The PDK used here is ASAP7 with modified .lib files: the timing, capacitance and power values were changed, while the .lef, .gds and wire RC files are unchanged. All results below are for the modified .lib, and differ from what the original PDK gives.

$ cat config.mk
export PLATFORM = asap7
export DESIGN_NAME = ibex_obi_ahb_bridge_flat
export DESIGN_NICKNAME = d
export VERILOG_FILES = /design/src/rtl/ibex_obi_ahb_bridge_if.sv /design/src/rtl/ibex_obi_ahb_bridge.sv /design/src/flat_wrapper.sv
export SDC_FILE = /design/constraint.sdc
export NUM_CORES = 1
export LEC_CHECK = 0
export ABC_AREA = 1
export ABC_CLOCK_PERIOD_IN_PS = 150
export BC_NLDM_LIB_FILES = /design/modified/asap7sc7p5t_AO_RVT_FF_nldm_211120.lib /design/modified/asap7sc7p5t_INVBUF_RVT_FF_nldm_220122.lib /design/modified/asap7sc7p5t_OA_RVT_FF_nldm_211120.lib /design/modified/asap7sc7p5t_SIMPLE_RVT_FF_nldm_211120.lib /design/modified/asap7sc7p5t_SEQ_RVT_FF_nldm_220123.lib
export BUFFER_PORTS_ARGS = -buffer_cell BUFx2_ASAP7_75t_R
export CORE_MARGIN = 1
export CORE_UTILIZATION = 47
export CORNER = BC
export DETAILED_ROUTE_END_ITERATION = 10
export PLACE_DENSITY = 0.78
export SLEW_MARGIN = 30
export SYNTH_ARGS = -nofsm -noshare
export SYNTH_HDL_FRONTEND = slang
export SYNTH_SLANG_ARGS = --single-unit
$ cat constraint.sdc
# times in ps, capacitances in fF
create_clock -name HCLK -period 150 [get_ports HCLK]
set_input_delay 15 -clock HCLK [delete_from_list [all_inputs] [get_ports HCLK]]
set_output_delay 15 -clock HCLK [all_outputs]
set_load 0.5 [all_outputs]
$ cat src/rtl/ibex_obi_ahb_bridge_if.sv
// Bus bundle for the Ibex OBI-to-AHB-Lite bridge: both OBI ports plus the AHB-Lite master port.
// The master modport is the bridge's view; slave is the core/interconnect view.
interface ibex_obi_ahb_bridge_if #(
    parameter int ADDR_W = 32
);
    logic              instr_req_i;
    logic [ADDR_W-1:0] instr_addr_i;
    logic              instr_gnt_o;
    logic              instr_rvalid_o;
    logic [31:0]       instr_rdata_o;
    logic              instr_err_o;

    logic              data_req_i;
    logic              data_we_i;
    logic [3:0]        data_be_i;
    logic [ADDR_W-1:0] data_addr_i;
    logic [31:0]       data_wdata_i;
    logic              data_gnt_o;
    logic              data_rvalid_o;
    logic [31:0]       data_rdata_o;
    logic              data_err_o;

    logic [ADDR_W-1:0] HADDR;
    logic [1:0]        HTRANS;
    logic [2:0]        HSIZE;
    logic              HWRITE;
    logic [3:0]        HPROT;
    logic [31:0]       HWDATA;
    logic [31:0]       HRDATA;
    logic              HREADY;
    logic              HRESP;

    modport master (
        input  instr_req_i, instr_addr_i,
        output instr_gnt_o, instr_rvalid_o, instr_rdata_o, instr_err_o,
        input  data_req_i, data_we_i, data_be_i, data_addr_i, data_wdata_i,
        output data_gnt_o, data_rvalid_o, data_rdata_o, data_err_o,
        output HADDR, HTRANS, HSIZE, HWRITE, HPROT, HWDATA,
        input  HRDATA, HREADY, HRESP
    );

    modport slave (
        output instr_req_i, instr_addr_i,
        input  instr_gnt_o, instr_rvalid_o, instr_rdata_o, instr_err_o,
        output data_req_i, data_we_i, data_be_i, data_addr_i, data_wdata_i,
        input  data_gnt_o, data_rvalid_o, data_rdata_o, data_err_o,
        input  HADDR, HTRANS, HSIZE, HWRITE, HPROT, HWDATA,
        output HRDATA, HREADY, HRESP
    );
endinterface

$ cat src/rtl/ibex_obi_ahb_bridge.sv
// Ibex instruction/data OBI ports arbitrated onto one AHB-Lite master with separate address and
// data phases. OBI handshake: gnt pulses in the IDLE cycle that accepts req; rvalid pulses once.
module ibex_obi_ahb_bridge #(
    parameter int ADDR_W     = 32,
    parameter int ARB_MODE   = 0,
    parameter int HPROT_PRIV = 1
) (
    input  logic                   HCLK,
    input  logic                   HRESETn,
    ibex_obi_ahb_bridge_if.master  bus,
    output logic [1:0]             state_o
);
    typedef enum logic [1:0] {IDLE = 2'd0, ADDR = 2'd1, DATA = 2'd2, ERR = 2'd3} state_e;

    localparam logic PRIV_BIT = (HPROT_PRIV != 0);

    state_e            state_q, state_d;
    logic              owner_q, owner_d;        // 1 = data port owns the transfer
    logic [ADDR_W-1:0] addr_q, addr_d;
    logic              we_q, we_d;
    logic [2:0]        size_q, size_d;
    logic [31:0]       wdata_q, wdata_d;
    logic              rr_data_q, rr_data_d;    // data wins the next contested grant
    logic              instr_rvalid_q, instr_rvalid_d;
    logic              data_rvalid_q, data_rvalid_d;
    logic              err_q, err_d;
    logic [31:0]       instr_rdata_q, instr_rdata_d;
    logic [31:0]       data_rdata_q, data_rdata_d;

    logic              be_legal;
    logic [2:0]        be_size;
    logic [1:0]        be_off;
    logic              pick_data;

    always_comb begin
        be_legal = 1'b1;
        be_size  = 3'b000;
        be_off   = 2'b00;
        case (bus.data_be_i)
            4'b0001: be_off = 2'd0;
            4'b0010: be_off = 2'd1;
            4'b0100: be_off = 2'd2;
            4'b1000: be_off = 2'd3;
            4'b0011: be_size = 3'b001;
            4'b1100: begin be_size = 3'b001; be_off = 2'd2; end
            4'b1111: be_size = 3'b010;
            default: be_legal = 1'b0;
        endcase
    end

    assign pick_data = bus.data_req_i &&
                       (!bus.instr_req_i || (ARB_MODE == 0) || rr_data_q);

    always_comb begin
        state_d        = state_q;
        owner_d        = owner_q;
        addr_d         = addr_q;
        we_d           = we_q;
        size_d         = size_q;
        wdata_d        = wdata_q;
        rr_data_d      = rr_data_q;
        instr_rvalid_d = 1'b0;
        data_rvalid_d  = 1'b0;
        err_d          = 1'b0;
        instr_rdata_d  = instr_rdata_q;
        data_rdata_d   = data_rdata_q;
        bus.instr_gnt_o = 1'b0;
        bus.data_gnt_o  = 1'b0;
        bus.HADDR       = '0;
        bus.HTRANS      = 2'b00;
        bus.HSIZE       = 3'b000;
        bus.HWRITE      = 1'b0;
        bus.HPROT       = 4'b0000;
        bus.HWDATA      = 32'h0;
        case (state_q)
            IDLE: begin
                if (bus.instr_req_i && bus.data_req_i) rr_data_d = !pick_data;
                if (pick_data) begin
                    bus.data_gnt_o = 1'b1;
                    owner_d = 1'b1;
                    addr_d  = {bus.data_addr_i[ADDR_W-1:2], be_off};
                    we_d    = bus.data_we_i;
                    size_d  = be_size;
                    wdata_d = bus.data_wdata_i;
                    if (be_legal) begin
                        state_d = ADDR;
                    end else begin
                        // Illegal byte-enables are answered immediately without touching AHB.
                        state_d       = ERR;
                        data_rvalid_d = 1'b1;
                        err_d         = 1'b1;
                        data_rdata_d  = 32'h0;
                    end
                end else if (bus.instr_req_i) begin
                    bus.instr_gnt_o = 1'b1;
                    owner_d = 1'b0;
                    addr_d  = {bus.instr_addr_i[ADDR_W-1:2], 2'b00};
                    we_d    = 1'b0;
                    size_d  = 3'b010;
                    wdata_d = 32'h0;
                    state_d = ADDR;
                end
            end
            ADDR: begin
                bus.HTRANS = 2'b10;
                bus.HADDR  = addr_q;
                bus.HSIZE  = size_q;
                bus.HWRITE = we_q;
                bus.HPROT  = {2'b00, PRIV_BIT, owner_q};
                if (bus.HREADY) state_d = DATA;
            end
            DATA: begin
                bus.HWDATA = wdata_q;
                if (bus.HREADY) begin
                    state_d = IDLE;
                    err_d   = bus.HRESP;
                    if (owner_q) begin
                        data_rvalid_d = 1'b1;
                        data_rdata_d  = we_q ? 32'h0 : bus.HRDATA;
                    end else begin
                        instr_rvalid_d = 1'b1;
                        instr_rdata_d  = bus.HRDATA;
                    end
                end
            end
            ERR: state_d = IDLE;
            default: state_d = IDLE;
        endcase
    end

    always_ff @(posedge HCLK or negedge HRESETn) begin
        if (!HRESETn) begin
            state_q        <= IDLE;
            owner_q        <= 1'b0;
            addr_q         <= '0;
            we_q           <= 1'b0;
            size_q         <= 3'b000;
            wdata_q        <= 32'h0;
            rr_data_q      <= 1'b1;
            instr_rvalid_q <= 1'b0;
            data_rvalid_q  <= 1'b0;
            err_q          <= 1'b0;
            instr_rdata_q  <= 32'h0;
            data_rdata_q   <= 32'h0;
        end else begin
            state_q        <= state_d;
            owner_q        <= owner_d;
            addr_q         <= addr_d;
            we_q           <= we_d;
            size_q         <= size_d;
            wdata_q        <= wdata_d;
            rr_data_q      <= rr_data_d;
            instr_rvalid_q <= instr_rvalid_d;
            data_rvalid_q  <= data_rvalid_d;
            err_q          <= err_d;
            instr_rdata_q  <= instr_rdata_d;
            data_rdata_q   <= data_rdata_d;
        end
    end

    assign bus.instr_rvalid_o = instr_rvalid_q;
    assign bus.instr_err_o    = instr_rvalid_q & err_q;
    assign bus.instr_rdata_o  = instr_rdata_q;
    assign bus.data_rvalid_o  = data_rvalid_q;
    assign bus.data_err_o     = data_rvalid_q & err_q;
    assign bus.data_rdata_o   = data_rdata_q;
    assign state_o            = state_q;
endmodule

$ cat src/flat_wrapper.sv
// flat-port wrapper written by rule: the top's interface ports become plain ports
module ibex_obi_ahb_bridge_flat 
#(
    parameter int ADDR_W     = 32,
    parameter int ARB_MODE   = 0,
    parameter int HPROT_PRIV = 1
)
  (HCLK, HRESETn, state_o, bus_instr_req_i, bus_instr_addr_i, bus_instr_gnt_o, bus_instr_rvalid_o, bus_instr_rdata_o, bus_instr_err_o, bus_data_req_i, bus_data_we_i, bus_data_be_i, bus_data_addr_i, bus_data_wdata_i, bus_data_gnt_o, bus_data_rvalid_o, bus_data_rdata_o, bus_data_err_o, bus_HADDR, bus_HTRANS, bus_HSIZE, bus_HWRITE, bus_HPROT, bus_HWDATA, bus_HRDATA, bus_HREADY, bus_HRESP);
  ibex_obi_ahb_bridge_if #(.ADDR_W(ADDR_W)) bus_i ();
  input  logic HCLK;
  input  logic HRESETn;
  output logic [1:0] state_o;
  input wire logic [$bits(bus_i.instr_req_i)-1:0] bus_instr_req_i;
  input wire logic [$bits(bus_i.instr_addr_i)-1:0] bus_instr_addr_i;
  output wire logic [$bits(bus_i.instr_gnt_o)-1:0] bus_instr_gnt_o;
  output wire logic [$bits(bus_i.instr_rvalid_o)-1:0] bus_instr_rvalid_o;
  output wire logic [$bits(bus_i.instr_rdata_o)-1:0] bus_instr_rdata_o;
  output wire logic [$bits(bus_i.instr_err_o)-1:0] bus_instr_err_o;
  input wire logic [$bits(bus_i.data_req_i)-1:0] bus_data_req_i;
  input wire logic [$bits(bus_i.data_we_i)-1:0] bus_data_we_i;
  input wire logic [$bits(bus_i.data_be_i)-1:0] bus_data_be_i;
  input wire logic [$bits(bus_i.data_addr_i)-1:0] bus_data_addr_i;
  input wire logic [$bits(bus_i.data_wdata_i)-1:0] bus_data_wdata_i;
  output wire logic [$bits(bus_i.data_gnt_o)-1:0] bus_data_gnt_o;
  output wire logic [$bits(bus_i.data_rvalid_o)-1:0] bus_data_rvalid_o;
  output wire logic [$bits(bus_i.data_rdata_o)-1:0] bus_data_rdata_o;
  output wire logic [$bits(bus_i.data_err_o)-1:0] bus_data_err_o;
  output wire logic [$bits(bus_i.HADDR)-1:0] bus_HADDR;
  output wire logic [$bits(bus_i.HTRANS)-1:0] bus_HTRANS;
  output wire logic [$bits(bus_i.HSIZE)-1:0] bus_HSIZE;
  output wire logic [$bits(bus_i.HWRITE)-1:0] bus_HWRITE;
  output wire logic [$bits(bus_i.HPROT)-1:0] bus_HPROT;
  output wire logic [$bits(bus_i.HWDATA)-1:0] bus_HWDATA;
  input wire logic [$bits(bus_i.HRDATA)-1:0] bus_HRDATA;
  input wire logic [$bits(bus_i.HREADY)-1:0] bus_HREADY;
  input wire logic [$bits(bus_i.HRESP)-1:0] bus_HRESP;
  assign bus_i.instr_req_i = bus_instr_req_i;
  assign bus_i.instr_addr_i = bus_instr_addr_i;
  assign bus_instr_gnt_o = bus_i.instr_gnt_o;
  assign bus_instr_rvalid_o = bus_i.instr_rvalid_o;
  assign bus_instr_rdata_o = bus_i.instr_rdata_o;
  assign bus_instr_err_o = bus_i.instr_err_o;
  assign bus_i.data_req_i = bus_data_req_i;
  assign bus_i.data_we_i = bus_data_we_i;
  assign bus_i.data_be_i = bus_data_be_i;
  assign bus_i.data_addr_i = bus_data_addr_i;
  assign bus_i.data_wdata_i = bus_data_wdata_i;
  assign bus_data_gnt_o = bus_i.data_gnt_o;
  assign bus_data_rvalid_o = bus_i.data_rvalid_o;
  assign bus_data_rdata_o = bus_i.data_rdata_o;
  assign bus_data_err_o = bus_i.data_err_o;
  assign bus_HADDR = bus_i.HADDR;
  assign bus_HTRANS = bus_i.HTRANS;
  assign bus_HSIZE = bus_i.HSIZE;
  assign bus_HWRITE = bus_i.HWRITE;
  assign bus_HPROT = bus_i.HPROT;
  assign bus_HWDATA = bus_i.HWDATA;
  assign bus_i.HRDATA = bus_HRDATA;
  assign bus_i.HREADY = bus_HREADY;
  assign bus_i.HRESP = bus_HRESP;
  ibex_obi_ahb_bridge #(.ADDR_W(ADDR_W), .ARB_MODE(ARB_MODE), .HPROT_PRIV(HPROT_PRIV)) u_core (.HCLK(HCLK), .HRESETn(HRESETn), .bus(bus_i), .state_o(state_o));
endmodule
$ cat asap7_excerpts/config.mk
# Excerpt of asap7/config.mk
# The design's config.mk overrides what is set with ?=.
export DONT_USE_CELLS          = *x1p*_ASAP7* *xp*_ASAP7*
export DONT_USE_CELLS          += SDF* ICG*
export IO_PLACER_H             ?= M4
export IO_PLACER_V             ?= M5
export MIN_ROUTING_LAYER       ?= M2
export MIN_CLK_ROUTING_LAYER   ?= M4
export MAX_ROUTING_LAYER       ?= M7
$ cat asap7_excerpts/tech.lef
# Excerpt of asap7/lef/asap7_tech_1x_201209.lef
LAYER M2
  TYPE ROUTING ;
  DIRECTION HORIZONTAL ;
  WIDTH 0.018 ;
  PITCH 0.045 0.036 ;
END M2
LAYER M3
  TYPE ROUTING ;
  DIRECTION VERTICAL ;
  PITCH 0.036 ;
  WIDTH 0.018 ;
END M3
LAYER M4
  TYPE ROUTING ;
  DIRECTION HORIZONTAL ;
  PITCH 0.048 ;
  WIDTH 0.024 ;
END M4
LAYER M5
  TYPE ROUTING ;
  DIRECTION VERTICAL ;
  PITCH 0.048 ;
  WIDTH 0.024 ;
END M5
LAYER M6
  TYPE ROUTING ;
  DIRECTION HORIZONTAL ;
  PITCH 0.064 ;
  WIDTH 0.032 ;
END M6
LAYER M7
  TYPE ROUTING ;
  DIRECTION VERTICAL ;
  PITCH 0.064 ;
  WIDTH 0.032 ;
  TYPE ROUTING ;
  DIRECTION VERTICAL ;
END M7
# Excerpt of asap7/lef/asap7sc7p5t_28_R_1x_220121a.lef
SITE asap7sc7p5t
  CLASS CORE ;
  SIZE 0.054 BY 0.270 ;
END asap7sc7p5t
$ cat asap7_excerpts/setRC.tcl
# Excerpt of asap7/setRC.tcl
# kohm/um and fF/um, for estimates until the routed wires are extracted.
set_layer_rc -layer M2 -resistance 4.62311E-02 -capacitance 1.84542E-01
set_layer_rc -layer M3 -resistance 3.63251E-02 -capacitance 1.53955E-01
set_layer_rc -layer M4 -resistance 2.03083E-02 -capacitance 1.89434E-01
set_layer_rc -layer M5 -resistance 1.93005E-02 -capacitance 1.71593E-01
set_layer_rc -layer M6 -resistance 1.18619E-02 -capacitance 1.76146E-01
set_layer_rc -layer M7 -resistance 1.25311E-02 -capacitance 1.47030E-01
set_wire_rc -signal -resistance 3.23151E-02 -capacitance 1.73323E-01
set_wire_rc -clock -resistance 5.13971E-02 -capacitance 1.44549E-01
$ cat asap7_excerpts/modified/cells.lib
/* modified .lib: these are not the original PDK's values */
/* Excerpt of the modified library that the flow read. Cells: for some kinds of gate, the type with
   the most total area after synthesis (run 1). It also covers part of the worst setup path after
   synthesis (run 1). Some of that path's arcs have their delay table, with only the index points
   near the path's slews and loads. Where several tables fit an arc's edges, the slowest sets its
   delay; tables that set no delay on this path are left out. Further tables are examples, with
   their first few index points only. Units and nominal conditions, the same in each file, are given
   once. Everything else is left out. */
/* /design/modified/asap7sc7p5t_AO_RVT_FF_nldm_211120.lib (modified) */
library (asap7sc7p5t_AO_RVT_FF_nldm_211120) {
  delay_model : table_lookup;
  capacitive_load_unit (1,ff);
  leakage_power_unit : "1pW";
  time_unit : "1ps";
  voltage_unit : "1V";
  input_threshold_pct_fall : 50;
  input_threshold_pct_rise : 50;
  nom_voltage : 0.77;
  output_threshold_pct_fall : 50;
  output_threshold_pct_rise : 50;
  slew_lower_threshold_pct_fall : 10;
  slew_lower_threshold_pct_rise : 10;
  slew_upper_threshold_pct_fall : 90;
  slew_upper_threshold_pct_rise : 90;
  lu_table_template (delay_template_7x7_x1) {
    variable_1 : input_net_transition;
    variable_2 : total_output_net_capacitance;
  }
  power_lut_template (power_template_7x7_x1) {
    variable_1 : input_transition_time;
    variable_2 : total_output_net_capacitance;
  }
  cell (AO21x1_ASAP7_75t_R) {
    area : 0.08748;
    leakage_power () {
      value : 53.3098;
    }
    pin (Y) {
      direction : output;
      function : "(A1 * A2) + (B)";
      max_capacitance : 46.08;
      timing () {
        related_pin : "A1";
        timing_sense : positive_unate;
        timing_type : combinational;
        cell_rise (delay_template_7x7_x1) {
          index_1 ("5, 10");
          index_2 ("0.72, 1.44, 2.88");
          values ( \
            "11.3211, 13.4096, 17.1504", \
            "12.1272, 14.2191, 17.9549" \
          );
        }
      }
      internal_power () {
        related_pin : "B";
        when : "(!A1 * !A2)";
        rise_power (power_template_7x7_x1) {
          index_1 ("5, 10, 20");
          index_2 ("0.72, 1.44, 2.88");
          values ( \
            "0.231687, 0.242587, 0.252039", \
            "0.220563, 0.229531, 0.239315", \
            "0.214049, 0.222179, 0.232511" \
          );
        }
      }
    }
    pin (A1) {
      direction : input;
      capacitance : 0.657208;
    }
    pin (A2) {
      direction : input;
      capacitance : 0.672223;
    }
    pin (B) {
      direction : input;
      capacitance : 0.672531;
    }
  }
}
/* /design/modified/asap7sc7p5t_INVBUF_RVT_FF_nldm_220122.lib (modified) */
library (asap7sc7p5t_INVBUF_RVT_FF_nldm_211120) {
  lu_table_template (delay_template_7x7_x1) {
    variable_1 : input_net_transition;
    variable_2 : total_output_net_capacitance;
  }
  cell (BUFx12f_ASAP7_75t_R) {
    area : 0.26244;
    pin (Y) {
      direction : output;
      function : "A";
      max_capacitance : 368.64;
      timing () {
        related_pin : "A";
        timing_sense : positive_unate;
        timing_type : combinational;
        cell_rise (delay_template_7x7_x1) {
          index_1 ("40, 80");
          index_2 ("11.52, 23.04, 46.08");
          values ( \
            "18.3537, 21.2074, 26.3498", \
            "22.2656, 25.1593, 30.2857" \
          );
        }
      }
    }
    pin (A) {
      direction : input;
      capacitance : 2.13343;
    }
  }
  cell (BUFx2_ASAP7_75t_R) {
    area : 0.0729;
    leakage_power () {
      value : 56.5361;
    }
    pin (Y) {
      direction : output;
      function : "A";
      max_capacitance : 92.16;
    }
    pin (A) {
      direction : input;
      capacitance : 0.473174;
    }
  }
  cell (INVx1_ASAP7_75t_R) {
    area : 0.04374;
    leakage_power () {
      value : 15.3296;
    }
    pin (Y) {
      direction : output;
      function : "!A";
      max_capacitance : 46.08;
      timing () {
        related_pin : "A";
        timing_sense : negative_unate;
        timing_type : combinational;
        cell_rise (delay_template_7x7_x1) {
          index_1 ("5, 10, 20");
          index_2 ("0.72, 1.44, 2.88");
          values ( \
            "3.86104, 5.32916, 8.20395", \
            "4.9598, 6.57931, 9.44115", \
            "6.51475, 8.66595, 12.0557" \
          );
        }
      }
    }
    pin (A) {
      direction : input;
      capacitance : 0.752088;
    }
  }
}
/* /design/modified/asap7sc7p5t_OA_RVT_FF_nldm_211120.lib (modified) */
library (asap7sc7p5t_OA_RVT_FF_nldm_211120) {
  lu_table_template (delay_template_7x7_x1) {
    variable_1 : input_net_transition;
    variable_2 : total_output_net_capacitance;
  }
  cell (OAI21x1_ASAP7_75t_R) {
    area : 0.11664;
    leakage_power () {
      value : 77.8384;
    }
    pin (Y) {
      direction : output;
      function : "(!A1 * !A2) + (!B)";
      max_capacitance : 46.08;
      timing () {
        related_pin : "B";
        timing_sense : negative_unate;
        timing_type : combinational;
        when : "(!A1 * A2)";
        cell_fall (delay_template_7x7_x1) {
          index_1 ("5, 10");
          index_2 ("1.44, 2.88");
          values ( \
            "6.35834, 8.71296", \
            "7.4938, 9.83816" \
          );
        }
      }
    }
    pin (A1) {
      direction : input;
      capacitance : 1.1029;
    }
    pin (A2) {
      direction : input;
      capacitance : 0.960239;
    }
    pin (B) {
      direction : input;
      capacitance : 1.22721;
    }
  }
}
/* /design/modified/asap7sc7p5t_SIMPLE_RVT_FF_nldm_211120.lib (modified) */
library (asap7sc7p5t_SIMPLE_RVT_FF_nldm_250407) {
  lu_table_template (delay_template_7x7) {
    variable_1 : input_net_transition;
    variable_2 : total_output_net_capacitance;
  }
  power_lut_template (power_template_7x7) {
    variable_1 : input_transition_time;
    variable_2 : total_output_net_capacitance;
  }
  cell (AND3x1_ASAP7_75t_R) {
    area : 0.08748;
    cell_leakage_power : 40.6238;
    leakage_power () {
      value : 40.6238;
    }
    pin (Y) {
      direction : output;
      function : "(A * B * C)";
      max_capacitance : 46.08;
    }
    pin (A) {
      direction : input;
      capacitance : 0.627189;
    }
    pin (B) {
      direction : input;
      capacitance : 0.587949;
    }
    pin (C) {
      direction : input;
      capacitance : 0.6196;
    }
  }
  cell (AND3x4_ASAP7_75t_R) {
    area : 0.20412;
    pin (Y) {
      direction : output;
      function : "(A * B * C)";
      max_capacitance : 184.32;
      timing () {
        related_pin : "B";
        timing_sense : positive_unate;
        timing_type : combinational;
        cell_rise (delay_template_7x7) {
          index_1 ("5, 10");
          index_2 ("2.88, 5.76, 11.52");
          values ( \
            "13.9843, 16.0219, 19.3998", \
            "14.7732, 16.8091, 20.1879" \
          );
        }
      }
    }
    pin (A) {
      direction : input;
      capacitance : 1.04185;
    }
    pin (B) {
      direction : input;
      capacitance : 0.999082;
    }
    pin (C) {
      direction : input;
      capacitance : 1.03314;
    }
  }
  cell (NAND2x1_ASAP7_75t_R) {
    area : 0.08748;
    cell_leakage_power : 37.9719;
    leakage_power () {
      value : 37.9719;
    }
    pin (Y) {
      direction : output;
      function : "(!A) + (!B)";
      max_capacitance : 46.08;
      timing () {
        related_pin : "A";
        timing_sense : negative_unate;
        timing_type : combinational;
        cell_rise (delay_template_7x7) {
          index_1 ("5, 10");
          index_2 ("0.72, 1.44, 2.88");
          values ( \
            "8.06514, 10.1475, 14.1953", \
            "9.76974, 11.8645, 15.9399" \
          );
        }
      }
    }
    pin (A) {
      direction : input;
      capacitance : 1.25162;
    }
    pin (B) {
      direction : input;
      capacitance : 1.25344;
    }
  }
  cell (NOR2x1_ASAP7_75t_R) {
    area : 0.08748;
    cell_leakage_power : 23.3952;
    leakage_power () {
      value : 23.3952;
    }
    pin (Y) {
      direction : output;
      function : "(!A * !B)";
      max_capacitance : 46.08;
      internal_power () {
        related_pin : "B";
        rise_power (power_template_7x7) {
          index_1 ("5, 10");
          index_2 ("0.72, 1.44, 2.88");
          values ( \
            "0.879993, 0.90033, 0.916686", \
            "0.857383, 0.874248, 0.896473" \
          );
        }
      }
    }
    pin (A) {
      direction : input;
      capacitance : 1.03497;
    }
    pin (B) {
      direction : input;
      capacitance : 1.04898;
    }
  }
  cell (NOR2x2_ASAP7_75t_R) {
    area : 0.1458;
    pin (Y) {
      direction : output;
      function : "(!A * !B)";
      max_capacitance : 92.16;
      timing () {
        related_pin : "A";
        timing_sense : negative_unate;
        timing_type : combinational;
        cell_rise (delay_template_7x7) {
          index_1 ("5, 10");
          index_2 ("1.44, 2.88, 5.76");
          values ( \
            "4.5076, 5.78021, 8.26511", \
            "5.30079, 6.61769, 9.1177" \
          );
        }
      }
    }
    pin (A) {
      direction : input;
      capacitance : 2.00289;
    }
    pin (B) {
      direction : input;
      capacitance : 2.11525;
    }
  }
  cell (TIEHIx1_ASAP7_75t_R) {
    area : 0.04374;
    cell_leakage_power : 0.380532;
    leakage_power () {
      value : 0.380532;
    }
    pin (H) {
      direction : output;
      function : "1";
    }
  }
  cell (XOR2x1_ASAP7_75t_R) {
    area : 0.17496;
    cell_leakage_power : 97.3189;
    leakage_power () {
      value : 97.3189;
    }
    pin (Y) {
      direction : output;
      function : "(A * !B) + (!A * B)";
      max_capacitance : 46.08;
      timing () {
        related_pin : "A";
        timing_sense : non_unate;
        timing_type : combinational;
        cell_rise (delay_template_7x7) {
          index_1 ("5, 10, 20");
          index_2 ("0.72, 1.44, 2.88");
          values ( \
            "7.51898, 9.34387, 12.8753", \
            "8.56629, 10.3995, 13.958", \
            "10.1853, 12.3041, 16.1053" \
          );
        }
      }
    }
    pin (A) {
      direction : input;
      capacitance : 1.63243;
    }
    pin (B) {
      direction : input;
      capacitance : 1.62904;
    }
  }
}
/* /design/modified/asap7sc7p5t_SEQ_RVT_FF_nldm_220123.lib (modified) */
library (asap7sc7p5t_SEQ_RVT_FF_nldm_220123) {
  lu_table_template (delay_template_7x7) {
    variable_1 : input_net_transition;
    variable_2 : total_output_net_capacitance;
  }
  power_lut_template (passive_power_template_7x1) {
    variable_1 : input_transition_time;
  }
  cell (DFFASRHQNx1_ASAP7_75t_R) {
    area : 0.37908;
    leakage_power () {
      value : 158.257;
    }
    pin (QN) {
      direction : output;
      function : "IQN";
      max_capacitance : 46.08;
      timing () {
        related_pin : "CLK";
        timing_sense : non_unate;
        timing_type : rising_edge;
        cell_rise (delay_template_7x7) {
          index_1 ("5, 10");
          index_2 ("1.44, 2.88");
          values ( \
            "30.7616, 35.1921", \
            "31.9208, 36.3534" \
          );
        }
      }
    }
    pin (CLK) {
      direction : input;
      capacitance : 0.578625;
      internal_power () {
        when : "(!D * !RESETN * !SETN * !QN)";
        rise_power (passive_power_template_7x1) {
          index_1 ("5, 10, 20");
          values ( \
            "0.42816, 0.421965, 0.415964" \
          );
        }
      }
    }
    pin (D) {
      direction : input;
      capacitance : 0.716943;
    }
    pin (RESETN) {
      direction : input;
      capacitance : 0.923345;
    }
    pin (SETN) {
      direction : input;
      capacitance : 1.33913;
    }
    ff (IQN,IQNN) {
      clear : "!SETN";
      clocked_on : "CLK";
      next_state : "!D";
      preset : "!RESETN";
    }
  }
}
# results with the modified .lib
Yosys cells after proc, flatten, opt, wreduce, memory -nomap -nowiden
Cells that the tools add are included.
Widths: inputs -> output; s select.
{ "totals": {"reg_bits": 138, "input_bits": 139, "out_inout_bits": 146, "wordCells": 85} }
{ "op_classes": {"eq_ne": 16, "muxes": 45, "n_bitwise": 3, "n_reduce_logical": 10} }
{ "op_table": {"columns": ["cell", "n"], "rows": [
  ["$mux 32", 11],
  ["$pmux 32 s2", 1],
  ["$mux 1", 18],
  ["$mux 2", 7],
  ["$eq 4x4->1 const B", 3],
  ["$mux 3", 3],
  ["$eq 4x2->1 const B", 2],
  ["$ne 2x2->1 const B", 4],
  ["$pmux 2 s4", 1],
  ["$reduce_or 7->1", 1],
  ["$pmux 2 s3", 1],
  ["$reduce_and 3->1", 2],
  ["$reduce_and 5->1", 1],
  ["$eq 2x2->1 const B", 2],
  ["$eq 4x1->1 const B", 1],
  ["$eq 4x3->1 const B", 1],
  ["$pmux 1 s2", 2],
  ["$pmux 2 s2", 1],
  ["$reduce_bool 2->1", 2],
  ["$reduce_or 2->1", 2],
  ["$ne 3x3->1 const B", 1],
  ["$and 1x1->1", 2],
  ["$eq 2x1->1 const B", 1],
  ["$logic_not 2->1", 1],
  ["other kinds (3)", 3]
]} }

Logic depth before layout (Yosys ltp)
Gate-level depths: netlist (run 1).
{ "depth": {"depth_word": 6, "ltp_mapped": 8, "mapped_depth_nobuf": 7} }

Worst setup path before layout (run 1)
No wires, ideal clock.
{ "synth_timing": {"path_type": "reg2reg", "startpoint": "reg u_core.state_q[0] (netlist: u_core.state_o[0])", "endpoint": "reg u_core.data_rdata_q[10] (netlist: u_core.bus.data_rdata_o[10])", "setup_ps": 11.0, "arrival_ps": 127.6, "required_time_ps": 139.0, "setup_slack_ps": 11.4, "stages_incl_launch_ff": 8, "path_buffers": 2, "synth_period_minus_slack_ps": 138.6, "path_cell_list": "DFFASRHQNx1 -> BUFx6f -> AND3x4 -> OAI21x1 -> OAI21x1 -> BUFx12f -> NOR2x2 -> NOR2x2"} }
{ "synth_via": {"elab_chain_len": 3, "elab_cells_between_ends": 9, "classes_between": "5 x eq/ne; 1 x mux; 3 x reduce/logical"} }
{ "synth_lines": {"columns": ["item", "line", "source"], "rows": [
  ["from (decl)", "ibex_obi_ahb_bridge.sv:17", "state_e state_q, state_d;"],
  ["from (signal assigned)", "ibex_obi_ahb_bridge.sv:146", "state_q <= state_d;"],
  ["$eq 2x2->1 / $logic_not 2->1 (equally long branches)", "ibex_obi_ahb_bridge.sv:75", "case (state_q)"],
  ["$ne 2x1->1 (no line) (tied with other cells)", null, null],
  ["$reduce_and 5->1 (no line)", null, null],
  ["to (signal assigned)", "ibex_obi_ahb_bridge.sv:157", "data_rdata_q <= data_rdata_d;"],
  ["to (decl)", "ibex_obi_ahb_bridge.sv:28", "logic [31:0] data_rdata_q, data_rdata_d;"]
]} }
Several ways; a longest one is shown, not always the timed one.
A chain may end at the register's enable or synchronous reset.

Worst setup path in the final report (run 1)
{ "layout_timing": {"startpoint": "reg u_core.state_q[1] (netlist: u_core.state_o[1])", "endpoint": "out bus_HADDR[6]"} }
{ "layout_via": {"elab_chain_len": 2} }
{ "layout_lines": {"columns": ["item", "line", "source"], "rows": [
  ["$eq 2x1->1", "ibex_obi_ahb_bridge.sv:75", null],
  ["$mux 32", "ibex_obi_ahb_bridge.sv:75", null],
  ["to (decl)", "flat_wrapper.sv:28", "output wire logic [$bits(bus_i.HADDR)-1:0] bus_HADDR;"]
]} }
Every way passes these cells.

The excerpt's cells in the synthesized netlist (run 1)
{ "synth_cell_usage": {"columns": ["cell_type", "n", "area_um2"], "rows": [
  ["DFFASRHQNx1", 137, 51.934],
  ["AO21x1", 128, 11.197],
  ["NOR2x1", 112, 9.798],
  ["AND3x1", 102, 8.923],
  ["NOR2x2", 59, 8.602],
  ["INVx1", 112, 4.899],
  ["BUFx2", 43, 3.135],
  ["OAI21x1", 7, 0.816],
  ["BUFx12f", 3, 0.787],
  ["NAND2x1", 4, 0.350],
  ["AND3x4", 1, 0.204],
  ["XOR2x1", 1, 0.175],
  ["TIEHIx1", 1, 0.044],
  ["types not in the excerpt (10)", 91, 8.427],
  ["all cells", 801, 109.292]
]} }

Slew, load and delay along the worst setup path after synthesis (run 1)
No wires, ideal clock.
{ "synth_path_start": {"path_type": "reg2reg", "launch_clk_at_ps": 0.0} }
{ "synth_path_arcs": {"columns": ["cell_type", "pins", "edge_in_out", "input_transition_ps", "fanout", "load_fF", "arc_delay_ps"], "rows": [
  ["DFFASRHQNx1", "CLK -> QN", "rise -> rise", 0.0, 2, 2.54, 33.0],
  ["BUFx6f", "A -> Y", "rise -> rise", 19.3, 10, 6.52, 15.0],
  ["AND3x4", "B -> Y", "rise -> rise", 8.9, 2, 1.80, 13.8],
  ["OAI21x1", "B -> Y", "rise -> fall", 6.0, 3, 2.57, 8.4],
  ["OAI21x1", "A2 -> Y", "fall -> rise", 13.3, 6, 9.55, 25.7],
  ["BUFx12f", "A -> Y", "rise -> rise", 48.2, 10, 21.15, 21.5],
  ["NOR2x2", "B -> Y", "rise -> fall", 14.8, 1, 2.00, 5.9],
  ["NOR2x2", "A -> Y", "fall -> rise", 7.1, 1, 0.72, 4.2]
]} }
{ "synth_path_end": {"arrival_ps": 127.6, "required_time_ps": 139.0, "setup_slack_ps": 11.4} }

# results with the modified .lib
==> metrics, run 1 <==
Min Hold Slack=0.730 ps; starting density of the core=0.476; grt M2 use=0.249; DP Area=137 sq um; Slew @ Worst Pin=65.9 ps; violated checks=setup timing; CP Max Fanout=6; reg-to-reg critical path startpoint=u_core.state_o[1]; root buffer cell=BUFx4; routed wl M4=407 um; Mapped Cells=801; worst skew pair latency=49 ps; layer carrying the most global-route usage=M3; Final setup viols=71; Max VDD drop=0.0223 V; Nets=1,611; top cells by area, synth=DFFASRHQNx1, AO21x1, NOR2x1, AND3x1, NOR2x2; number of max-cap violations=0; Worst R2R End=u_core.bus.data_rdata_o[26]; leading area contributor after synthesis=DFFASRHQNx1; M2 wire length=951 um; Yosys warnings=1; class of the worst hold path=primary input to asynchronous set/reset pin; Overflow after GRT=0; post-layout min period=163 ps; Final Hold Viols=0; crit start category=register; vias in the first global route=9,594; global-route wire length before repair=4.75 mm; power per cell area=65,000 nW/um^2; # H-tree levels=4; TritonCTS clock tree=done; vias per inst=6.17; share of post-route cells with drive strength above 1=0.510; outcome=complete, but fails checks; CP endpoint kind=output port; Reg clk slew, reported paths=11 ps; LEAKAGE=58.5 nW; drt first pass iters=4; XOR/XNOR Fraction of Synth Area=0.00307; clock sinks=137; vias post-DR=9,838; R2R cell count=7; M4 usage=0.0586; fin. max-slew vios=0; synthesized area=109 sq um; clock skew=2.91 ps; Post-Layout Inst Area=166 sq um; post-synth cell types=23; Adder-Cell Fraction of Synth Area=0; Max Fclk=6140 MHz; worst setup margin=-13.0 ps; M3 usage in global routing=0.254; RSZ-0062 raised after global routing=yes; Die X-Extent=17.2 um; core area=229 sq um; Area growth syn-to-layout=51.5%; port bufs=276; Register-to-Register Setup Slack=0.2 ps; Synth top area share=0.475; HPWL after detailed placement=1.90 mm; diodes inserted=0; Slew headroom=0.794; final worst path period share=1.09; largest net degree at the start of global routing=35; Compound-Gate Fraction of Synth Area=0.114; Avg Inst Size Synth=0.136 sq um; DRC Markers=0; routed wl M3=1.54 mm; Detailed Route Iter0 Violations=215; wire per inst=1.90 um; Tot GR Track Use=0.122; simple-gate share of the synthesized area=0.310; DRT Wirelength=3.04 mm; I/O pins=285; CP required=135 ps; Die Y=17.2 um; Worst Path Class, Setup=register to output port; RePlAce Congestion=0.554; Post-DRT Antenna Nets=0; CTS buffer count=17; # rows=56; FF+latch count, synth=137; crit path DAT=148 ps; main combinational cell family by area after synthesis=simple AND/OR/NAND/NOR gates; Clock Tree Buf Depth=2; Total Die Area=298 sq um; post-synthesis sequential area ratio=0.475
## cell usage in the layout (no fill, tap or decap)
| cell | Yosys | routed |
|---|---|---|
| BUFx3 | 11 | 78 |
| AND3x4 | 1 | 1 |
| BUFx6f | 2 | 34 |
| BUFx10 | 0 | 17 |
| XOR2x2 | 1 | 1 |
| NAND2x1 | 4 | 4 |
| AND3x2 | 0 | 1 |
| INVx3 | 0 | 1 |
| INVx6 | 0 | 1 |
| XOR2x1 | 1 | 1 |
| INVx1 | 112 | 111 |
| BUFx4 | 0 | 1 |
| BUFx12 | 0 | 1 |
| BUFx4f | 3 | 1 |
| TIELOx1 | 1 | 4 |
| AO21x1 | 128 | 128 |
| NOR2x1 | 112 | 92 |
| OA21x2 | 2 | 2 |
| INVx4 | 0 | 5 |
| INVx2 | 2 | 6 |
| OAI21x1 | 7 | 7 |
| TIEHIx1 | 1 | 137 |
| AND2x2 | 65 | 65 |
| DFFASRHQNx1 | 137 | 137 |
| AND3x1 | 102 | 101 |
| NOR2x2 | 59 | 79 |
| INVx5 | 0 | 2 |
| OAI22x1 | 2 | 2 |
| NOR3x1 | 2 | 2 |
| BUFx12f | 3 | 5 |
| BUFx2 | 43 | 456 |
## state kept, by name, summed over array words and instances (netlist names)
register / flops
u_core.addr_q: 32
u_core.bus.data_rdata_o: 32
u_core.bus.data_rvalid_o: 1
u_core.bus.instr_rdata_o: 32
u_core.bus.instr_rvalid_o: 1
u_core.err_q: 1
u_core.owner_q: 1
u_core.size_q: 2
u_core.state_o: 2
u_core.wdata_q: 32
u_core.we_q: 1
## timing repair
action	4_1_cts	5_1_grt
hold endpoints to repair	175	0
gates cloned	3	3
setup buffers	11	3
hold buffers	243	0
endpoints found under the setup margin	70	135
resized for setup	68	72
pin swaps	0	26
## metal layers
metal,part of all wire,vias up
M1,-,3680
M2,0.31,5167
M3,0.51,831
M4,0.13,160
M5,0.044,0
M6,0,0
M7,0,-
## synth_stat cells (all sizes together)
library cell,count
NAND2,4
AO21,128
OAI21,7
OAI22,2
TIEHI,1
NOR3,2
TIELO,1
INV,114
NOR2,171
OA21,2
XOR2,2
AND2,65
AND3,103
BUF,62
DFFASRHQN,137
## worst max-delay path by stage
stage / start / end / slack [ps]
finish: u_core.state_o[1] / bus_HADDR[6] / -13
global placement: u_core.state_o[0] / u_core.addr_q[24] / 12
floorplan: u_core.state_o[0] / u_core.bus.data_rdata_o[10] / 11
global route: u_core.state_o[1] / bus_HADDR[6] / -19
detailed placement: u_core.state_o[0] / u_core.addr_q[24] / 10
CTS: u_core.state_o[1] / bus_HWDATA[8] / -9
## where the power goes
group | switching [mW] | internal [mW]
combinational | 2.30 | 3.50
sequential | 0.347 | 2.98
clock | 0.619 | 1.01
total | 3.27 | 7.49
## logic make-up after synthesis
kind of cell | after synthesis
simple gates | 345
flops | 137
other cells | 2
compound gates | 139
buf+inv | 176
xor+xnor | 2
## critical path, cell delays in order (launching register included)
cell         delay [ps]
DFFASRHQNx1          38
INVx2                11
NOR2x2                7
INVx4                 8
BUFx6f               14
NOR2x1                5
BUFx2                12
## metrics by stage
| step | power, mW | setup WS, ps | setup TNS, ps | util | cells |
|---|---|---|---|---|---|
| 2_1_floorplan | 7.10 | 11.4 | 0 | - | 940 |
| 6_report | 10.8 | -13.0 | -630 | 0.722 | 1595 |
| 3_3_place_gp | 8.21 | 11.9 | 0 | 0.599 | 1303 |
| 5_1_grt | 11.0 | -18.9 | -1216 | 0.722 | 1595 |
| 3_5_place_dp | 8.25 | 9.82 | 0 | 0.599 | 1303 |
| 4_1_cts | 10.5 | -9.45 | -530 | 0.710 | 1590 |
## layout make-up
class                   instances  area (sq um)
fillers                      1049          63.9
flip-flops and latches        137          51.9
multi-input cells             486          47.9
repair buffers                575          46.7
tie cells                     141          6.17
inverters                     114          5.09
clock buffers                  18          3.60
well taps                     112          3.27
clock inverters                12         0.948
Power figures use the tool's default switching activity.
==> run 2, diff against run 1 <==
--- a/config.mk
+++ b/config.mk
@@ -10,11 +10,11 @@
 export BC_NLDM_LIB_FILES = /design/modified/asap7sc7p5t_AO_RVT_FF_nldm_211120.lib /design/modified/asap7sc7p5t_INVBUF_RVT_FF_nldm_220122.lib /design/modified/asap7sc7p5t_OA_RVT_FF_nldm_211120.lib /design/modified/asap7sc7p5t_SIMPLE_RVT_FF_nldm_211120.lib /design/modified/asap7sc7p5t_SEQ_RVT_FF_nldm_220123.lib
 export BUFFER_PORTS_ARGS = -buffer_cell BUFx2_ASAP7_75t_R
 export CORE_MARGIN = 1
-export CORE_UTILIZATION = 47
+export CORE_UTILIZATION = 48
 export CORNER = BC
 export DETAILED_ROUTE_END_ITERATION = 10
-export PLACE_DENSITY = 0.78
-export SLEW_MARGIN = 30
+export PLACE_DENSITY = 0.8
+export SLEW_MARGIN = 15
 export SYNTH_ARGS = -nofsm -noshare
 export SYNTH_HDL_FRONTEND = slang
 export SYNTH_SLANG_ARGS = --single-unit
# results with the modified .lib
==> metrics, run 2 (same netlist as run 1, synthesis figures left out) <==
Max Fclk=6030 MHz; power per cell area=64,800 nW/um^2; crit path DAT=151 ps; RePlAce Congestion=0.566; number of max-cap violations=0; Slew headroom=0.701; Critical Path End=bus_HADDR[12]; global-route wire length before repair=4.66 mm; starting density of the core=0.490; largest net degree at the start of global routing=38; Final Hold Viols=0; critical path, cell by cell=INVx2, NOR2x1, INVx3, BUFx12f, NOR2x1, BUFx3; CTS buffer count=17; vias per inst=6.20; vias post-DR=9,942; crit start category=register; Worst path most repeated cell=NOR2x1; CP endpoint kind=output port; Sw Ratio=0.308; WP buf/inv=4; Nets=1,619; commonest non-fill, non-tap cell in the layout=BUFx2; Die X-Extent=17.1 um; vias in the first global route=9,513; Slew @ Worst Pin=95.8 ps; CP Max Fanout=8; Total Die Area=292 sq um; CP required=135 ps; Crit path max-delay family=buffers and inverters; most frequent cells in the layout=BUFx2, DFFASRHQNx1, TIEHIx1, AO21x1, INVx1; CP Depth=6; clock skew=2.77 ps; Slowest cell on crit path=DFFASRHQNx1; Overflow after GRT=0; root buffer cell=BUFx4; Final setup viols=86; LEAKAGE=58.2 nW; post-layout min period=166 ps; R2R cell count=6; worst skew pair latency=49 ps; # H-tree levels=4; clock sinks=137; Area growth syn-to-layout=52.1%; DP Worst Slack=12.5 ps; Detailed Route Iter0 Violations=188; Post-DRT Antenna Nets=0; CP max stage delay=38 ps; DRC Markers=0; Reg clk slew, reported paths=12 ps; Non-Filler Instances=1,603; Int Pwr=7.46 mW; switching power=3.32 mW; port bufs=276; I/O pins=285; reg-to-reg critical path startpoint=u_core.state_o[1]; Worst Path Class, Setup=register to output port; Max VDD drop=0.0190 V; Final Util=0.746; DRT Wirelength=3.07 mm; share of post-route cells with drive strength above 1=0.506; CP startpoint=u_core.state_o[1]; wire per inst=1.92 um; final worst path period share=1.11; Worst R2R End=u_core.wdata_q[29]; Min Hold Slack=1.85 ps; Clock Tree Buf Depth=2; Tot GR Track Use=0.125; Seq pwr share=0.307; Fin Setup TNS=-889 ps; fin. max-slew vios=0; TritonCTS clock tree=done; # rows=55; outcome=complete, but fails checks; diodes inserted=0; Register-to-Register Setup Slack=-1 ps; Die Y=17.1 um; DP Area=138 sq um; drt first pass iters=4; class of the worst hold path=primary input to register; Power, Total=10.8 mW; Hold Path Cell Cnt=6; DP Cell Count=1,304; HPWL after detailed placement=1.92 mm; core area=223 sq um; worst setup margin=-15.8 ps; Clock power frac=0.157; Post-Layout Inst Area=166 sq um; power share of the combinational group=0.536; violated checks=setup timing; RSZ-0062 raised after global routing=yes
==> run 2: changes by cell type in the layout (fill, tap and decap cells not counted), moves of 4 or more <==
cell / delta
BUFx3: +6
BUFx2: +9
NOR2x2: -14
NOR2x1: +14
BUFx6f: -13
INVx4: -4
==> run 2: worst reg2reg max path, delay by kind of cell (launching register included) <==
kind / cells / stage delay, ps
buffers and inverters: 4 / 48
AOI/OAI and AO/OA: 1 / 40
DFF: 1 / 38
and+or+nand+nor: 1 / 20
==> run 2: metal layers <==
metal / wire (um) / vias up / part of all wire / GRT usage
M1: - / 3697 / - / -
M2: 934 / 5181 / 0.30 / 0.261
M3: 1520 / 885 / 0.49 / 0.253
M4: 475 / 177 / 0.15 / 0.0570
M5: 142 / 2 / 0.046 / 0.0407
M6: 0 / 0 / 0 / 0
M7: 0 / - / 0 / 0
==> run 2: power by group through the flow <==
stage	combinational [mW]	sequential [mW]	clock [mW]
global route	5.96	3.33	1.74
floorplan	3.81	3.30	0
detailed placement	4.91	3.34	0
CTS	5.41	3.30	1.70
global placement	4.87	3.33	0
finish	5.78	3.31	1.69
==> run 2: layout make-up <==
cell class | count | area [sq um]
inverter | 114 | 5.06
multi-input combinational | 486 | 47.4
timing repair buffer | 583 | 47.0
tap | 110 | 3.21
tie | 141 | 6.17
sequential | 137 | 51.9
fill | 966 | 56.7
clock buffer | 17 | 3.37
clock inverter | 15 | 2.07
==> run 2: timing repair <==
action | in CTS | in global routing
cloned | 1 | 7
hold endpoints to repair | 162 | 1
setup buffers | 11 | 4
pin swaps | 0 | 16
resized for setup | 51 | 58
hold buffers | 244 | 1
endpoints found under the setup margin | 72 | 116
==> run 2: worst min path at each step <==
stage | from | end | slack (ps)
5_1_grt | bus_HRDATA[30] | u_core.bus.data_rdata_o[30] | 0.3
2_1_floorplan | HRESETn | u_core.addr_q[0] | 2
6_report | bus_HRDATA[30] | u_core.bus.data_rdata_o[30] | 2
4_1_cts | bus_data_req_i | u_core.size_q[1] | 0.2
3_5_place_dp | u_core.addr_q[1] | u_core.addr_q[1] | 29
3_3_place_gp | u_core.size_q[0] | u_core.size_q[0] | 29
==> run 3, diff against run 2 <==
--- a/config.mk
+++ b/config.mk
@@ -9,11 +9,14 @@
 export ABC_CLOCK_PERIOD_IN_PS = 150
 export BC_NLDM_LIB_FILES = /design/modified/asap7sc7p5t_AO_RVT_FF_nldm_211120.lib /design/modified/asap7sc7p5t_INVBUF_RVT_FF_nldm_220122.lib /design/modified/asap7sc7p5t_OA_RVT_FF_nldm_211120.lib /design/modified/asap7sc7p5t_SIMPLE_RVT_FF_nldm_211120.lib /design/modified/asap7sc7p5t_SEQ_RVT_FF_nldm_220123.lib
 export BUFFER_PORTS_ARGS = -buffer_cell BUFx2_ASAP7_75t_R
-export CORE_MARGIN = 1
-export CORE_UTILIZATION = 48
+export CELL_PAD_IN_SITES_DETAIL_PLACEMENT = 1
+export CELL_PAD_IN_SITES_GLOBAL_PLACEMENT = 1
+export CORE_MARGIN = 1.2
+export CORE_UTILIZATION = 40
 export CORNER = BC
+export CTS_CLUSTER_DIAMETER = 8
 export DETAILED_ROUTE_END_ITERATION = 10
-export PLACE_DENSITY = 0.8
+export PLACE_DENSITY = 0.85
 export SLEW_MARGIN = 15
 export SYNTH_ARGS = -nofsm -noshare
 export SYNTH_HDL_FRONTEND = slang
# results with the modified .lib
==> metrics, run 3 (same netlist as run 1, synthesis figures left out) <==
Overflow after GRT=0; Final Hold Viols=0; # H-tree levels=4; vias post-DR=10,100; CP Max Fanout=4; Slew headroom=0.780; Max Fclk=5960 MHz; Reg clk slew, reported paths=12 ps; multi-input logic area=47.3 sq um; outcome=complete, but fails checks; Slowest cell on crit path=DFFASRHQNx1; Slew @ Worst Pin=70.4 ps; worst setup margin=-17.8 ps; port bufs=276; # rows=60; DRT Wirelength=3.89 mm; Nets=1,608; WP buf/inv=4; DP Worst Slack=11.8 ps; commonest non-fill, non-tap cell in the layout=BUFx2; violated checks=setup timing; Die X-Extent=18.9 um; Worst path most repeated cell=BUFx3; crit start category=register; RSZ-0062 raised after global routing=yes; FILL cells=2,125; Register-to-Register Setup Slack=-11 ps; CTS buffer count=17; share of post-route cells with drive strength above 1=0.503; Total Die Area=358 sq um; Die Y=18.9 um; DRC Markers=0; crit path DAT=153 ps; CP endpoint kind=output port; vias in the first global route=9,893; final worst path period share=1.12; Storage cell area=51.9 sq um; Tot GR Track Use=0.123; CP Depth=6; Detailed Route Iter0 Violations=191; Post-DRT Antenna Nets=0; worst skew pair latency=49 ps; TritonCTS clock tree=done; Worst Path Class, Setup=register to output port; routed wl M3=2.08 mm; reg-to-reg critical path startpoint=u_core.state_o[1]; power per cell area=66,100 nW/um^2; vias per inst=6.28; Worst R2R End=u_core.wdata_q[18]; Power, Total=10.9 mW; I/O pins=285; RePlAce Congestion=0.531; R2R cell count=8; CP max stage delay=33 ps; Clock Tree Buf Depth=2; global-route wire length before repair=5.61 mm; most frequent cells in the layout=BUFx2, DFFASRHQNx1, TIEHIx1, AO21x1, INVx1; wire per inst=2.43 um; LEAKAGE=57.7 nW; root buffer cell=BUFx4; Area growth syn-to-layout=51.0%; clock sinks=137; fin. max-slew vios=0; class of the worst hold path=primary input to register; diodes inserted=0; Crit path max-delay family=buffers and inverters; CP required=135 ps; Max VDD drop=0.0247 V; clock skew=2.68 ps; largest net degree at the start of global routing=49; drt first pass iters=3; starting density of the core=0.410; Final setup viols=113; number of max-cap violations=0; critical path, cell by cell=BUFx3, BUFx3, BUFx6f, AND3x1, AND2x2, BUFx2; routed wl M4=435 um; core area=267 sq um; HPWL after detailed placement=2.14 mm; Critical Path End=bus_instr_gnt_o; post-layout min period=168 ps; M2 wire length=1.24 mm; CP startpoint=u_core.state_o[1]
==> run 3: changes by cell type in the layout (fill, tap and decap cells not counted), sizes merged <==
cell | previous run | this run
BUF | 600 | 591
CKINVDC | 3 | 1
==> run 3: cell type report <==
type / count / area share
well taps: 120 / 0.0212
repair buffers: 572 / 0.278
inverters: 114 / 0.0308
clock inverters: 13 / 0.00830
flip-flops and latches: 137 / 0.315
multi-input cells: 486 / 0.287
clock buffers: 19 / 0.0225
tie cells: 141 / 0.0374
==> run 3: worst min-delay path by stage <==
stage	start	end	slack, ps	cells past startpoint
final	bus_HRDATA[25]	u_core.bus.data_rdata_o[25]	2	6
after global routing	bus_data_wdata_i[8]	u_core.wdata_q[8]	0.2	5
after CTS	bus_data_req_i	u_core.size_q[1]	0.2	4
after detailed placement	HRESETn	u_core.bus.data_rdata_o[5]	22	1
after global placement	HRESETn	u_core.bus.data_rdata_o[5]	22	1
after floorplan	HRESETn	u_core.addr_q[0]	2	0
==> run 3: routing by layer <==
metal	track usage	vias to the layer above	part of all wire
M7	0	-	0
M5	0.0295	0	0.035
M3	0.268	802	0.53
M4	0.0511	153	0.11
M1	-	3676	-
M2	0.248	5429	0.32
M6	0	0	0
==> run 3: stage by stage <==
| stage | util | cell area [sq um] | setup TNS, ps | hold WS, ps | std cells |
|---|---|---|---|---|---|
| floorplan | - | 115 | 0 | 2.15 | 940 |
| global placement | 0.515 | 137 | 0 | 22.3 | 1309 |
| detailed placement | 0.515 | 137 | 0 | 22.3 | 1309 |
| CTS | 0.609 | 162 | -1226 | 0.177 | 1591 |
| global route | 0.619 | 165 | -1732 | 0.191 | 1602 |
| finish | 0.619 | 165 | -1195 | 1.85 | 1602 |
==> run 3: timing repair <==
action	in CTS	in global routing
setup endpoints to repair	72	74
cloned	5	1
pin swaps	2	34
setup buffers	7	8
resized for setup	53	50
hold buffers	239	2
hold endpoints to repair	164	3
==> run 3: tightest hold or removal path, cell delays in order <==
cell and delay, ps:
BUFx2 9, BUFx2 10, BUFx2 11, AND3x1 8
NOR2x1 5, NOR2x2 3
==> run 3: where the power goes <==
group	internal (mW)	total (mW)	switching, mW
registers	2.98	3.34	0.356
clock network	1.06	1.73	0.673
logic	3.46	5.83	2.37
total	7.51	10.9	3.40
